## src/rtl/spi_pkg.sv

```systemverilog
// Shared SPI definitions: frame/synchronizer defaults, link state and clock mode.
// Used by both the SPI slave and the SPI master.
package spi_pkg;

    localparam int DATA_W_DEF      = 8;
    localparam int SYNC_STAGES_DEF = 2;

    localparam logic CPOL = 1'b0;
    localparam logic CPHA = 1'b0;

    typedef enum logic {
        IDLE   = 1'b0,
        ACTIVE = 1'b1
    } spi_state_t;

endpackage

```

## src/rtl/spi_sync.sv

```systemverilog
// Single-bit flop synchronizer of configurable depth, cleared by async active-low reset.
module spi_sync #(
    parameter int STAGES = 2
) (
    input  logic global_clk,
    input  logic reset,
    input  logic d,
    output logic q
);

    logic [STAGES-1:0] pipe;

    always_ff @(posedge global_clk or negedge reset) begin
        if (!reset) begin
            pipe <= '0;
        end else begin
            pipe <= {pipe[STAGES-2:0], d};
        end
    end

    assign q = pipe[STAGES-1];

endmodule

```

## src/rtl/spi_slave.sv

```systemverilog
// SPI slave (mode 0) oversampled on global_clk, with tx holding buffer and rx handshake.
// Define SPI_SLAVE_OVERRUN_EN to build the sticky rx_ovr overrun detector.
//
// state  | meaning
// IDLE   | ss high: miso held 0, sclk ignored
// ACTIVE | ss low: shifting a frame, back-to-back frames allowed
module spi_slave
    import spi_pkg::*;
#(
    parameter int DATA_W      = DATA_W_DEF,
    parameter int SYNC_STAGES = SYNC_STAGES_DEF
) (
    input  logic              global_clk,
    input  logic              reset,
    input  logic              sclk,
    input  logic              ss,
    input  logic              mosi,
    output logic              miso,
    input  logic [DATA_W-1:0] tx_data,
    input  logic              tx_load,
    output logic              tx_ready,
    output logic [DATA_W-1:0] rx_data,
    output logic              rx_valid,
    input  logic              rx_ack,
    output logic              rx_ovr
);

    localparam int CNT_W = $clog2(DATA_W);
    localparam logic [CNT_W-1:0] LAST_BIT = CNT_W'(DATA_W - 1);

    logic sclk_s, ss_s, mosi_s;
    logic sclk_d, ss_d, mosi_d;
    logic lead, trail, sample_edge, shift_edge;
    logic sample_q, shift_q;
    logic ss_fall, ss_rise;

    spi_state_t        state;
    logic [CNT_W-1:0]  bit_cnt;
    logic [DATA_W-2:0] rx_shift;
    logic [DATA_W-1:0] rx_next;
    logic [DATA_W-1:0] tx_shift;
    logic [DATA_W-1:0] tx_buf;
    logic [DATA_W-1:0] load_word;
    logic              skip_shift;

    spi_sync #(.STAGES(SYNC_STAGES)) u_sync_sclk (.global_clk(global_clk), .reset(reset), .d(sclk), .q(sclk_s));
    spi_sync #(.STAGES(SYNC_STAGES)) u_sync_ss   (.global_clk(global_clk), .reset(reset), .d(ss),   .q(ss_s));
    spi_sync #(.STAGES(SYNC_STAGES)) u_sync_mosi (.global_clk(global_clk), .reset(reset), .d(mosi), .q(mosi_s));

    assign lead        = (sclk_s ^ sclk_d) & (sclk_s ^ CPOL);
    assign trail       = (sclk_s ^ sclk_d) & ~(sclk_s ^ CPOL);
    assign sample_edge = CPHA ? trail : lead;
    assign shift_edge  = CPHA ? lead : trail;
    assign ss_fall     = ss_d & ~ss_s;
    assign ss_rise     = ~ss_d & ss_s;
    assign rx_next     = {rx_shift, mosi_d};
    assign load_word   = tx_ready ? '0 : tx_buf;

    always_ff @(posedge global_clk or negedge reset) begin
        if (!reset) begin
            sclk_d     <= 1'b0;
            ss_d       <= 1'b0;
            mosi_d     <= 1'b0;
            sample_q   <= 1'b0;
            shift_q    <= 1'b0;
            state      <= IDLE;
            bit_cnt    <= '0;
            rx_shift   <= '0;
            tx_shift   <= '0;
            tx_buf     <= '0;
            skip_shift <= 1'b0;
            tx_ready   <= 1'b1;
            rx_data    <= '0;
            rx_valid   <= 1'b0;
            miso       <= 1'b0;
        end else begin
            sclk_d   <= sclk_s;
            ss_d     <= ss_s;
            mosi_d   <= mosi_s;
            // Edge pulses and data are re-registered together so they stay aligned.
            sample_q <= sample_edge;
            shift_q  <= shift_edge;

            if (tx_load && tx_ready) begin
                tx_buf   <= tx_data;
                tx_ready <= 1'b0;
            end
            if (rx_ack) begin
                rx_valid <= 1'b0;
            end

            case (state)
                IDLE: begin
                    miso <= 1'b0;
                    if (ss_fall) begin
                        state      <= ACTIVE;
                        bit_cnt    <= '0;
                        tx_shift   <= load_word;
                        miso       <= load_word[DATA_W-1];
                        skip_shift <= 1'b0;
                        if (!tx_ready) tx_ready <= 1'b1;
                    end
                end
                ACTIVE: begin
                    if (ss_rise) begin
                        state      <= IDLE;
                        bit_cnt    <= '0;
                        tx_shift   <= '0;
                        miso       <= 1'b0;
                        skip_shift <= 1'b0;
                    end else if (sample_q) begin
                        rx_shift <= rx_next[DATA_W-2:0];
                        if (bit_cnt == LAST_BIT) begin
                            bit_cnt    <= '0;
                            rx_data    <= rx_next;
                            rx_valid   <= 1'b1;
                            tx_shift   <= load_word;
                            miso       <= load_word[DATA_W-1];
                            // The trailing edge of the last bit must not shift out the new MSB.
                            skip_shift <= 1'b1;
                            if (!tx_ready) tx_ready <= 1'b1;
                        end else begin
                            bit_cnt <= bit_cnt + CNT_W'(1);
                        end
                    end else if (shift_q) begin
                        if (skip_shift) begin
                            skip_shift <= 1'b0;
                        end else begin
                            tx_shift <= tx_shift << 1;
                            miso     <= tx_shift[DATA_W-2];
                        end
                    end
                end
                default: state <= IDLE;
            endcase
        end
    end

`ifdef SPI_SLAVE_OVERRUN_EN
    always_ff @(posedge global_clk or negedge reset) begin
        if (!reset) begin
            rx_ovr <= 1'b0;
        end else if (state == ACTIVE && !ss_rise && sample_q && bit_cnt == LAST_BIT
                     && rx_valid && !rx_ack) begin
            rx_ovr <= 1'b1;
        end else if (rx_ack) begin
            rx_ovr <= 1'b0;
        end
    end
`else
    assign rx_ovr = 1'b0;
`endif

endmodule

```

## config.mk

```make
export PLATFORM = asap7
export DESIGN_NAME = spi_slave
export DESIGN_NICKNAME = d
export VERILOG_FILES = /design/src/rtl/spi_pkg.sv /design/src/rtl/spi_sync.sv /design/src/rtl/spi_slave.sv
export SDC_FILE = /design/constraint.sdc
export NUM_CORES = 1
export LEC_CHECK = 0
export ABC_AREA = 1
export BUFFER_PORTS_ARGS = -buffer_cell BUFx2_ASAP7_75t_R
export CORE_ASPECT_RATIO = 0.5
export CORE_UTILIZATION = 45
export CORNER = WC
export DETAILED_ROUTE_END_ITERATION = 8
export PLACE_DENSITY = 0.62
export SYNTH_ARGS = -nofsm -noshare
export SYNTH_HDL_FRONTEND = slang
export SYNTH_HIERARCHICAL = 1
export SYNTH_MINIMUM_KEEP_SIZE = 0
export SYNTH_SLANG_ARGS = --single-unit
export TNS_END_PERCENT = 10
```

## constraint.sdc

```tcl
# times in ps, capacitances in fF
create_clock -name global_clk -period 420 [get_ports global_clk]
set_input_delay 21 -clock global_clk [delete_from_list [all_inputs] [get_ports global_clk]]
set_output_delay 21 -clock global_clk [all_outputs]
set_load 10 [all_outputs]
```

==> results.json, run 1 <==
{
  "run_status": "completed",
  "antenna_cells": 0,
  "synth.most_common_cell": "DFFASRHQNx1",
  "cts.sink_count": 49,
  "drtIter0Drc": 43,
  "drc_errors": 0,
  "leakage_uw": 0.417,
  "hpwl_um": 423,
  "io_pins": 27,
  "cts-buffers-inserted": 5,
  "synthesis.yosys.warnings": 35,
  "regToRegSetupSlack_ps": 37,
  "timing.critical_path.to": "rx_valid",
  "multiInputGateArea_sq_um": 13.2,
  "grt_pass1_wl_um": 1020,
  "synth_ff_type": "DFFASRHQNx1",
  "slowest_delay_ps": 125,
  "ys_ff_latch": 49,
  "crit_path_top_delay_cell": "DFFASRHQNx1",
  "rsz0062_at_grt": "false",
  "slew_headroom_pct": 57.9,
  "nFillCells": 407,
  "drt_wl_total_um": 577,
  "core_sq_um": 73.8,
  "clockBufferDepth": 2,
  "reg2reg_depth": 6,
  "synthTopCellsByCount": "DFFASRHQNx1 (49), INVx1 (36), OAI21x1 (28)",
  "path_cells": "NOR2x1, NAND2x1, NOR2x2, INVx2, OAI21x1, BUFx2",
  "globalRouteOverflowTotal": 0,
  "io_buffers": 25,
  "synthDistinctLibCells": 24,
  "place_area_sq_um": 39.9,
  "ant_nets": 0,
  "cts_hold_buf": 31,
  "dr.pass1.iters": 3,
  "drv_cap": 0,
  "syn2layout_area_growth_pct": 22.8,
  "avgSynthCellArea_sq_um": 0.145,
  "synth_area_leaders": "DFFASRHQNx1 (53%), OAI21x1 (9.3%), NOR2x1 (6.0%)",
  "async_flop_share_pct": 100,
  "vdd_drop_max_uv": 2600,
  "place_worst_setup_slack_ps": 44.2,
  "syn_inst": 241,
  "worst_pin_slew_ps": 135,
  "die_w_um": 14.5,
  "cts_tree": "done",
  "clock_latency_ps": 85,
  "path_depth": 6,
  "crit_fanout": 18,
  "seqCellArea_sq_um": 18.6,
  "startpoint": "bit_cnt[0]",
  "period_needed_ps": 383,
  "cp-end-kind": "flop",
  "hold_viol": 0,
  "grt_use_total_pct": 6.68,
  "timing.final.crit_share_pct": 91.3,
  "slew_violations": 0,
  "yosysSeqAreaShare_pct": 53.0,
  "synth_area_leader_cell": "DFFASRHQNx1",
  "vias_per_cell": 5.78,
  "clock-root-buffer": "BUFx4",
  "path_buf_inv": 2,
  "syn_area_sq_um": 35.1,
  "min_path_cells": 4,
  "crit_type": "reg -> reg",
  "crit_path_start_kind": "flop",
  "crit_family": "simple AND/OR/NAND/NOR gates",
  "layout-drive-gt1-share_pct": 30.4,
  "cts_resized": 0,
  "layout.nets": 363,
  "place.gp.congestion": 0.528,
  "synth_top_area_share_pct": 53.0,
  "fin_setup_tns_ps": 0,
  "min_path_type": "in -> reg",
  "cts_setup_buffers": 0,
  "reg2reg_from": "bit_cnt[0]",
  "clk_pin_slew_ps": 44,
  "dieArea_sq_um": 119,
  "vias": 2271,
  "fp.dieH_um": 8.24,
  "finalInstanceArea_sq_um": 43.0,
  "grt_pass1_vias": 2314,
  "grt_max_degree": 20,
  "routedWlPerCell_um": 1.47,
  "worstPathRequired_ps": 479,
  "skew_ps": 5.51,
  "num_rows": 22,
  "fmax_mhz": 2610,
  "worst-endpoint-arrival_ps": 442,
  "htreeDepth": 2,
  "worst_slack_ps": 36.7,
  "setup_violations": 0,
  "r2r-end": "rx_valid",
  "powerDensity_nw_per_um2": 7360,
  "initial_utilization_pct": 47.5
}
logic make-up after synthesis:
family | count (synthesis) | share of synthesized area, %
simple gates | 61 | 16.2
buf+inv | 54 | 8.65
xor+xnor | 1 | 0.458
flops | 49 | 53.0
compound gates | 71 | 21.1
other cells | 5 | 0.624
power by group:
part,internal [uW],total (uW),switching (uW)
registers,121,133,12.4
logic,47.1,121,73.1
clock network,25.9,63.1,37.2
routing by layer:
| metal | wire length (um) | track usage (%) | vias up |
|---|---|---|---|
| M7 | 0 | 0 | - |
| M6 | 0 | 0 | 0 |
| M5 | 22 | 2.53 | 0 |
| M4 | 45 | 2.65 | 26 |
| M3 | 282 | 13.4 | 111 |
| M2 | 226 | 14.2 | 1219 |
| M1 | - | - | 915 |
cells in the final DEF (no fill, tap or decap), drive strengths merged, types with 2 or more instances in the layout:
cell | netlist | final
AND2 | 4 | 4
AND3 | 13 | 13
AO21 | 29 | 29
AOI21 | 4 | 4
BUF | 8 | 69
DFFASRHQN | 49 | 49
INV | 46 | 48
NAND2 | 15 | 15
NOR2 | 25 | 25
OA21 | 10 | 10
OAI21 | 28 | 28
OR3 | 2 | 2
TIEHI | 4 | 49
worst register-to-register path, stage by stage, from the launching register on:
cell and delay, ps:
DFFASRHQNx1 125, NOR2x1 43, NAND2x1 36, NOR2x2 69, INVx2 38, OAI21x1 17
BUFx2 29
flip-flops by register name, summed over array words and instances, names as in the netlist:
name and cells:
rx_data 8, tx_buf 8, rx_shift 7, tx_shift 7
bit_cnt 3, u_sync_mosi/pipe 2, u_sync_sclk/pipe 2, u_sync_ss/pipe 2
miso 1, mosi_d 1, rx_valid 1, sample_q 1
sclk_d 1, shift_q 1, skip_shift 1, ss_d 1
state 1, tx_ready 1
cell type report:
cell class | instances | area share (%)
clock buffer | 6 | 1.59
clock inverter | 2 | 0.508
inverter | 46 | 5.25
multi-input combinational | 133 | 30.7
sequential | 49 | 43.2
tap | 44 | 2.98
tie | 50 | 5.08
timing repair buffer | 63 | 10.7
through the flow:
stage | hold WS (ps) | std cells | util, % | total power [uW]
6_report | 8.08 | 393 | 58.3 | 317
5_1_grt | 2.66 | 393 | 58.3 | 330
4_1_cts | 4.52 | 393 | 58.3 | 319
3_5_place_dp | 28.1 | 354 | 54.1 | 251
3_3_place_gp | 27.8 | 354 | 54.1 | 250
2_1_floorplan | -21.8 | 286 | - | 235
how the worst min path moves through the flow:
stage | endpoint | startpoint | slack, ps
finish | u_sync_mosi/pipe[0] | mosi | 8
global route | u_sync_mosi/pipe[0] | mosi | 3
CTS | u_sync_mosi/pipe[0] | mosi | 5
detailed placement | u_sync_mosi/pipe[0] | mosi | 28
global placement | u_sync_sclk/pipe[0] | sclk | 28
floorplan | tx_ready | reset | -22
Note: power is estimated with default switching activity, not from simulation.
==> inputs of run 2 (changes only) <==
--- a/config.mk
+++ b/config.mk
@@ -14,7 +14,5 @@
 export PLACE_DENSITY = 0.62
 export SYNTH_ARGS = -nofsm -noshare
 export SYNTH_HDL_FRONTEND = slang
-export SYNTH_HIERARCHICAL = 1
-export SYNTH_MINIMUM_KEEP_SIZE = 0
 export SYNTH_SLANG_ARGS = --single-unit
 export TNS_END_PERCENT = 10
==> results.json, run 2 <==
{
  "initial_utilization_pct": 47.1,
  "cts-buffers-inserted": 5,
  "timing.final.crit_share_pct": 89.1,
  "synth_area_leaders": "DFFASRHQNx1 (54%), OAI21x1 (9.4%), AO21x1 (6.3%)",
  "die_w_um": 14.4,
  "layout-drive-gt1-share_pct": 30.3,
  "slew_headroom_pct": 48.9,
  "dr.pass1.iters": 3,
  "htreeDepth": 2,
  "antenna_cells": 0,
  "clk_pin_slew_ps": 42,
  "hold_viol": 0,
  "worst_pin_slew_ps": 163,
  "slowest_delay_ps": 118,
  "crit_path_start_kind": "flop",
  "r2r-end": "tx_shift[0]",
  "setup_violations": 0,
  "vias": 2370,
  "fmax_mhz": 2670,
  "place.gp.congestion": 0.526,
  "path_cells": "INVx1, OAI21x1, AOI211x1, BUFx2, OAI21x1, OAI21x1",
  "synth_area_leader_cell": "DFFASRHQNx1",
  "skew_ps": 5.43,
  "clock-root-buffer": "BUFx4",
  "crit_top_cell": "OAI21x1",
  "drt_wl_total_um": 585,
  "layout.nets": 370,
  "synth_ff_type": "DFFASRHQNx1",
  "min_path_type": "in -> reg",
  "core_sq_um": 73.5,
  "num_rows": 22,
  "io_pins": 27,
  "vdd_drop_max_uv": 2700,
  "vias_per_cell": 5.93,
  "place_area_sq_um": 39.4,
  "grt_max_degree": 26,
  "ys_ff_latch": 49,
  "powerDensity_nw_per_um2": 7050,
  "crit_path_top_delay_cell": "DFFASRHQNx1",
  "leakage_uw": 0.427,
  "synth.most_common_cell": "DFFASRHQNx1",
  "run_status": "completed",
  "total_power_uw": 304,
  "drv_cap": 0,
  "synth_top_area_share_pct": 53.7,
  "clockBufferDepth": 2,
  "async_flop_share_pct": 100,
  "worstPathRequired_ps": 475,
  "ant_nets": 0,
  "crit_fanout": 8,
  "crit_type": "reg -> reg",
  "fp.dieH_um": 8.20,
  "cts.sink_count": 49,
  "fin_setup_tns_ps": 0,
  "finalInstanceArea_sq_um": 43.2,
  "cts_resized": 0,
  "drc_errors": 0,
  "avgSynthCellArea_sq_um": 0.145,
  "period_needed_ps": 374,
  "grt_pass1_wl_um": 1020,
  "slew_violations": 0,
  "syn_inst": 239,
  "rsz0062_at_grt": "false",
  "cts_tree": "done",
  "whs_ps": 9.18,
  "yosysSeqAreaShare_pct": 53.7,
  "grt_pass1_vias": 2357,
  "grt_use_total_pct": 6.64,
  "final_common_cell": "BUFx2",
  "drtIter0Drc": 47,
  "reg.largest.list": "rx_data: 8 flops, tx_buf: 8 flops",
  "reg2reg_from": "ss_d",
  "globalRouteOverflowTotal": 0,
  "syn_area_sq_um": 34.6,
  "cp-end-kind": "flop",
  "hpwl_um": 414,
  "regToRegSetupSlack_ps": 46,
  "reg2reg_depth": 6,
  "synthesis.yosys.warnings": 1,
  "io_buffers": 25,
  "dieArea_sq_um": 118,
  "syn2layout_area_growth_pct": 24.7,
  "routedWlPerCell_um": 1.46,
  "min-delay-start": "ss",
  "clock_latency_ps": 84,
  "min_path_cells": 4,
  "synthDistinctLibCells": 25,
  "hold_path_end": "u_sync_ss.pipe[0]",
  "final_cell_mix": "BUFx2 (68), DFFASRHQNx1 (49), TIEHIx1 (49), INVx1 (45), OAI21x1 (28)",
  "worst-endpoint-arrival_ps": 429,
  "synthTopCellsByCount": "DFFASRHQNx1 (49), INVx1 (45), OAI21x1 (28)"
}
-- run 2: cell count changes in the layout (fill, tap and decap cells not counted), sizes merged, moves of 2 or more --
cell and change:
INV +5, NOR2 -2, BUF +8, AND3 +2, NAND2 -6, AO21 +3
-- run 2: timing repair --
action,CTS,global route
hold endpoints to repair,36,0
setup endpoints to repair,0,1
setup buffers,0,6
hold buffers,33,0
-- run 2: area by class of cell --
cell class / count / area (sq um)
fillers: 417 / 30.3
flip-flops and latches: 49 / 18.6
multi-input cells: 127 / 12.6
repair buffers: 71 / 5.31
inverters: 51 / 2.36
tie cells: 50 / 2.19
well taps: 44 / 1.28
clock buffers: 6 / 0.685
clock inverters: 2 / 0.160
-- run 2: logic make-up (layout without fill, tap and decap cells) --
kind of cell | after synthesis | after routing | synth area share [%]
buffers and inverters | 61 | 130 | 9.65
AO/OA/AOI/OAI | 76 | 76 | 23.0
flip-flops | 49 | 49 | 53.7
AND/OR/NAND/NOR | 51 | 51 | 13.4
other | 2 | 50 | 0.253
-- run 2: worst max path at each step --
stage	start	endpoint	slack (ps)	cells past startpoint
6_report	ss_d	tx_shift[0]	46	6
4_1_cts	bit_cnt[1]	rx_valid	17	7
2_1_floorplan	bit_cnt[1]	rx_data[0]	61	6
5_1_grt	u_sync_ss.pipe[1]	skip_shift	28	6
3_5_place_dp	bit_cnt[1]	rx_valid	47	6
3_3_place_gp	ss_d	tx_shift[5]	53	6
-- run 2: where the power goes --
part | internal, uW | switching [uW] | total [uW]
Clock | 24.9 | 35.1 | 60.1
Combinational | 44.4 | 68.8 | 114
Sequential | 119 | 11.9 | 131
Total | 188 | 116 | 304
-- run 2: worst max-delay path: cells and delay by family, from the launching register on --
| kind | cells | cell delay [ps] |
|---|---|---|
| compound gates | 4 | 119 |
| flops | 1 | 118 |
| buf+inv | 2 | 106 |
-- run 2: metrics by stage --
step	instances	worst slack, ps	util [%]
after floorplan	287	60.6	-
after global placement	353	53.2	53.6
after detailed placement	353	47.3	53.6
after CTS	394	16.5	58.1
after global routing	400	27.6	58.8
final	400	45.8	58.8
-- run 2: routing by layer --
metal,track usage [%],wire length (um)
M2,14.6,226
M3,13.1,288
M4,2.55,46
M5,2.32,24
M6,0,0
M7,0,0
==> inputs of run 3 (changes only) <==
--- a/config.mk
+++ b/config.mk
@@ -8,10 +8,10 @@
 export ABC_AREA = 1
 export BUFFER_PORTS_ARGS = -buffer_cell BUFx2_ASAP7_75t_R
 export CORE_ASPECT_RATIO = 0.5
-export CORE_UTILIZATION = 45
+export CORE_UTILIZATION = 44
 export CORNER = WC
 export DETAILED_ROUTE_END_ITERATION = 8
-export PLACE_DENSITY = 0.62
+export PLACE_DENSITY = 0.61
 export SYNTH_ARGS = -nofsm -noshare
 export SYNTH_HDL_FRONTEND = slang
 export SYNTH_SLANG_ARGS = --single-unit
==> results.json, run 3 (synthesis gave the netlist of run 2 again) <==
{
  "run_status": "completed",
  "grt_max_degree": 29,
  "setup_violations": 0,
  "cts_resized": 0,
  "drc_errors": 0,
  "grt_pass1_vias": 2347,
  "die_w_um": 14.5,
  "regToRegSetupSlack_ps": 19,
  "startpoint": "bit_cnt[1]",
  "reg2reg_depth": 7,
  "io_buffers": 25,
  "cts.sink_count": 49,
  "hold_viol": 0,
  "slew_violations": 0,
  "cts_tree": "done",
  "internal-power_uw": 189,
  "final_cells": 394,
  "min-delay-start": "sclk",
  "seqPwrFrac_pct": 42.8,
  "layout.nets": 364,
  "crit_path_start_kind": "flop",
  "vias_per_cell": 5.91,
  "final_common_cell": "BUFx2",
  "whs_ps": 7.33,
  "leakage_uw": 0.410,
  "switching_share_pct": 38.1,
  "io_pins": 27,
  "min_path_type": "in -> reg",
  "period_needed_ps": 401,
  "dieArea_sq_um": 120,
  "drv_cap": 0,
  "htreeDepth": 2,
  "initial_utilization_pct": 46.7,
  "core_sq_um": 74.1,
  "crit_fanout": 18,
  "powerDensity_nw_per_um2": 7170,
  "slew_headroom_pct": 39.1,
  "p_comb_share_pct": 36.9,
  "hold_path_end": "u_sync_sclk.pipe[0]",
  "timing.final.crit_share_pct": 95.5,
  "nFillCells": 423,
  "vias": 2327,
  "final_cell_mix": "BUFx2 (64), DFFASRHQNx1 (49), TIEHIx1 (49), INVx1 (45), OAI21x1 (28)",
  "globalRouteOverflowTotal": 0,
  "reg.largest.list": "rx_data: 8 flops, tx_buf: 8 flops",
  "rsz0062_at_grt": "false",
  "worst-endpoint-arrival_ps": 463,
  "grt_pass1_wl_um": 978,
  "fmax_mhz": 2490,
  "worstPathRequired_ps": 482,
  "fp.dieH_um": 8.27,
  "drt_wl_total_um": 569,
  "cts-buffers-inserted": 5,
  "antenna_cells": 0,
  "cp-end-kind": "flop",
  "r2r-end": "rx_valid",
  "grt_use_total_pct": 6.38,
  "layout-drive-gt1-share_pct": 29.1,
  "hpwl_um": 408,
  "routedWlPerCell_um": 1.44,
  "clk_pin_slew_ps": 44,
  "vdd_drop_max_uv": 2610,
  "dp_cells": 353,
  "min_path_cells": 4,
  "clkPwrFrac_pct": 20.3,
  "crit_type": "reg -> reg",
  "place.gp.congestion": 0.513,
  "num_rows": 22,
  "clockBufferDepth": 2,
  "reg2reg_from": "bit_cnt[1]",
  "power.switching_uw": 116,
  "syn2layout_area_growth_pct": 23.4,
  "clock_latency_ps": 85,
  "worst_pin_slew_ps": 195,
  "dr.pass1.iters": 3,
  "fin_setup_tns_ps": 0,
  "ant_nets": 0,
  "clock-root-buffer": "BUFx4",
  "drtIter0Drc": 31,
  "skew_ps": 5.82
}
==> run 3: critical path, cell delays in order (launching register included) <==
cell and delay [ps]:
DFFASRHQNx1 119, NOR2x1 32, AND2x2 44, INVx1 27
NOR2x2 70, INVx2 36, OAI21x1 17, BUFx2 31
==> run 3: worst max path at each step <==
stage | slack, ps | cells past startpoint | endpoint
floorplan | 61 | 6 | rx_data[0]
global placement | 48 | 6 | rx_data[0]
detailed placement | 38 | 6 | tx_shift[4]
CTS | 15 | 7 | rx_valid
global route | 3 | 7 | rx_valid
finish | 19 | 7 | rx_valid
==> run 3: area by class of cell <==
class,count,area [sq um],share of cell area [%]
clock buffers,6,0.685,1.60
repair buffers,65,4.78,11.2
inverters,51,2.36,5.53
multi-input cells,127,12.6,29.5
clock inverters,2,0.219,0.512
tie cells,50,2.19,5.12
well taps,44,1.28,3.00
flip-flops and latches,49,18.6,43.5
==> run 3: repair_timing <==
| action | in CTS | in global routing |
|---|---|---|
| hold endpoints to repair | 40 | 0 |
| setup buffers | 0 | 0 |
| setup endpoints to repair | 0 | 0 |
| hold buffers | 33 | 0 |
==> run 3: per-stage QoR <==
| step | util, % | worst slack (ps) | cell area (sq um) | total power [uW] |
|---|---|---|---|---|
| floorplan | - | 60.6 | 36.7 | 227 |
| detailed placement | 53.2 | 38.3 | 39.4 | 241 |
| CTS | 57.6 | 14.9 | 42.7 | 308 |
| global placement | 53.2 | 47.9 | 39.4 | 239 |
| global route | 57.6 | 2.55 | 42.7 | 319 |
| finish | 57.6 | 18.9 | 42.7 | 306 |
==> run 3: layer usage <==
layer	global-route usage, %	vias up	wire length, um
M7	0	-	0
M6	0	0	0
M5	1.91	0	19
M4	2.71	24	48
M3	13.0	108	272
M2	13.6	1278	228
M1	-	917	-
==> run 3: power by group through the flow <==
stage / clock [uW] / sequential (uW) / combinational [uW]
final: 62.1 / 131 / 113
after CTS: 63.7 / 131 / 113
after global routing: 66.8 / 132 / 120
after floorplan: 0 / 132 / 94.9
after global placement: 0 / 133 / 106
after detailed placement: 0 / 134 / 107
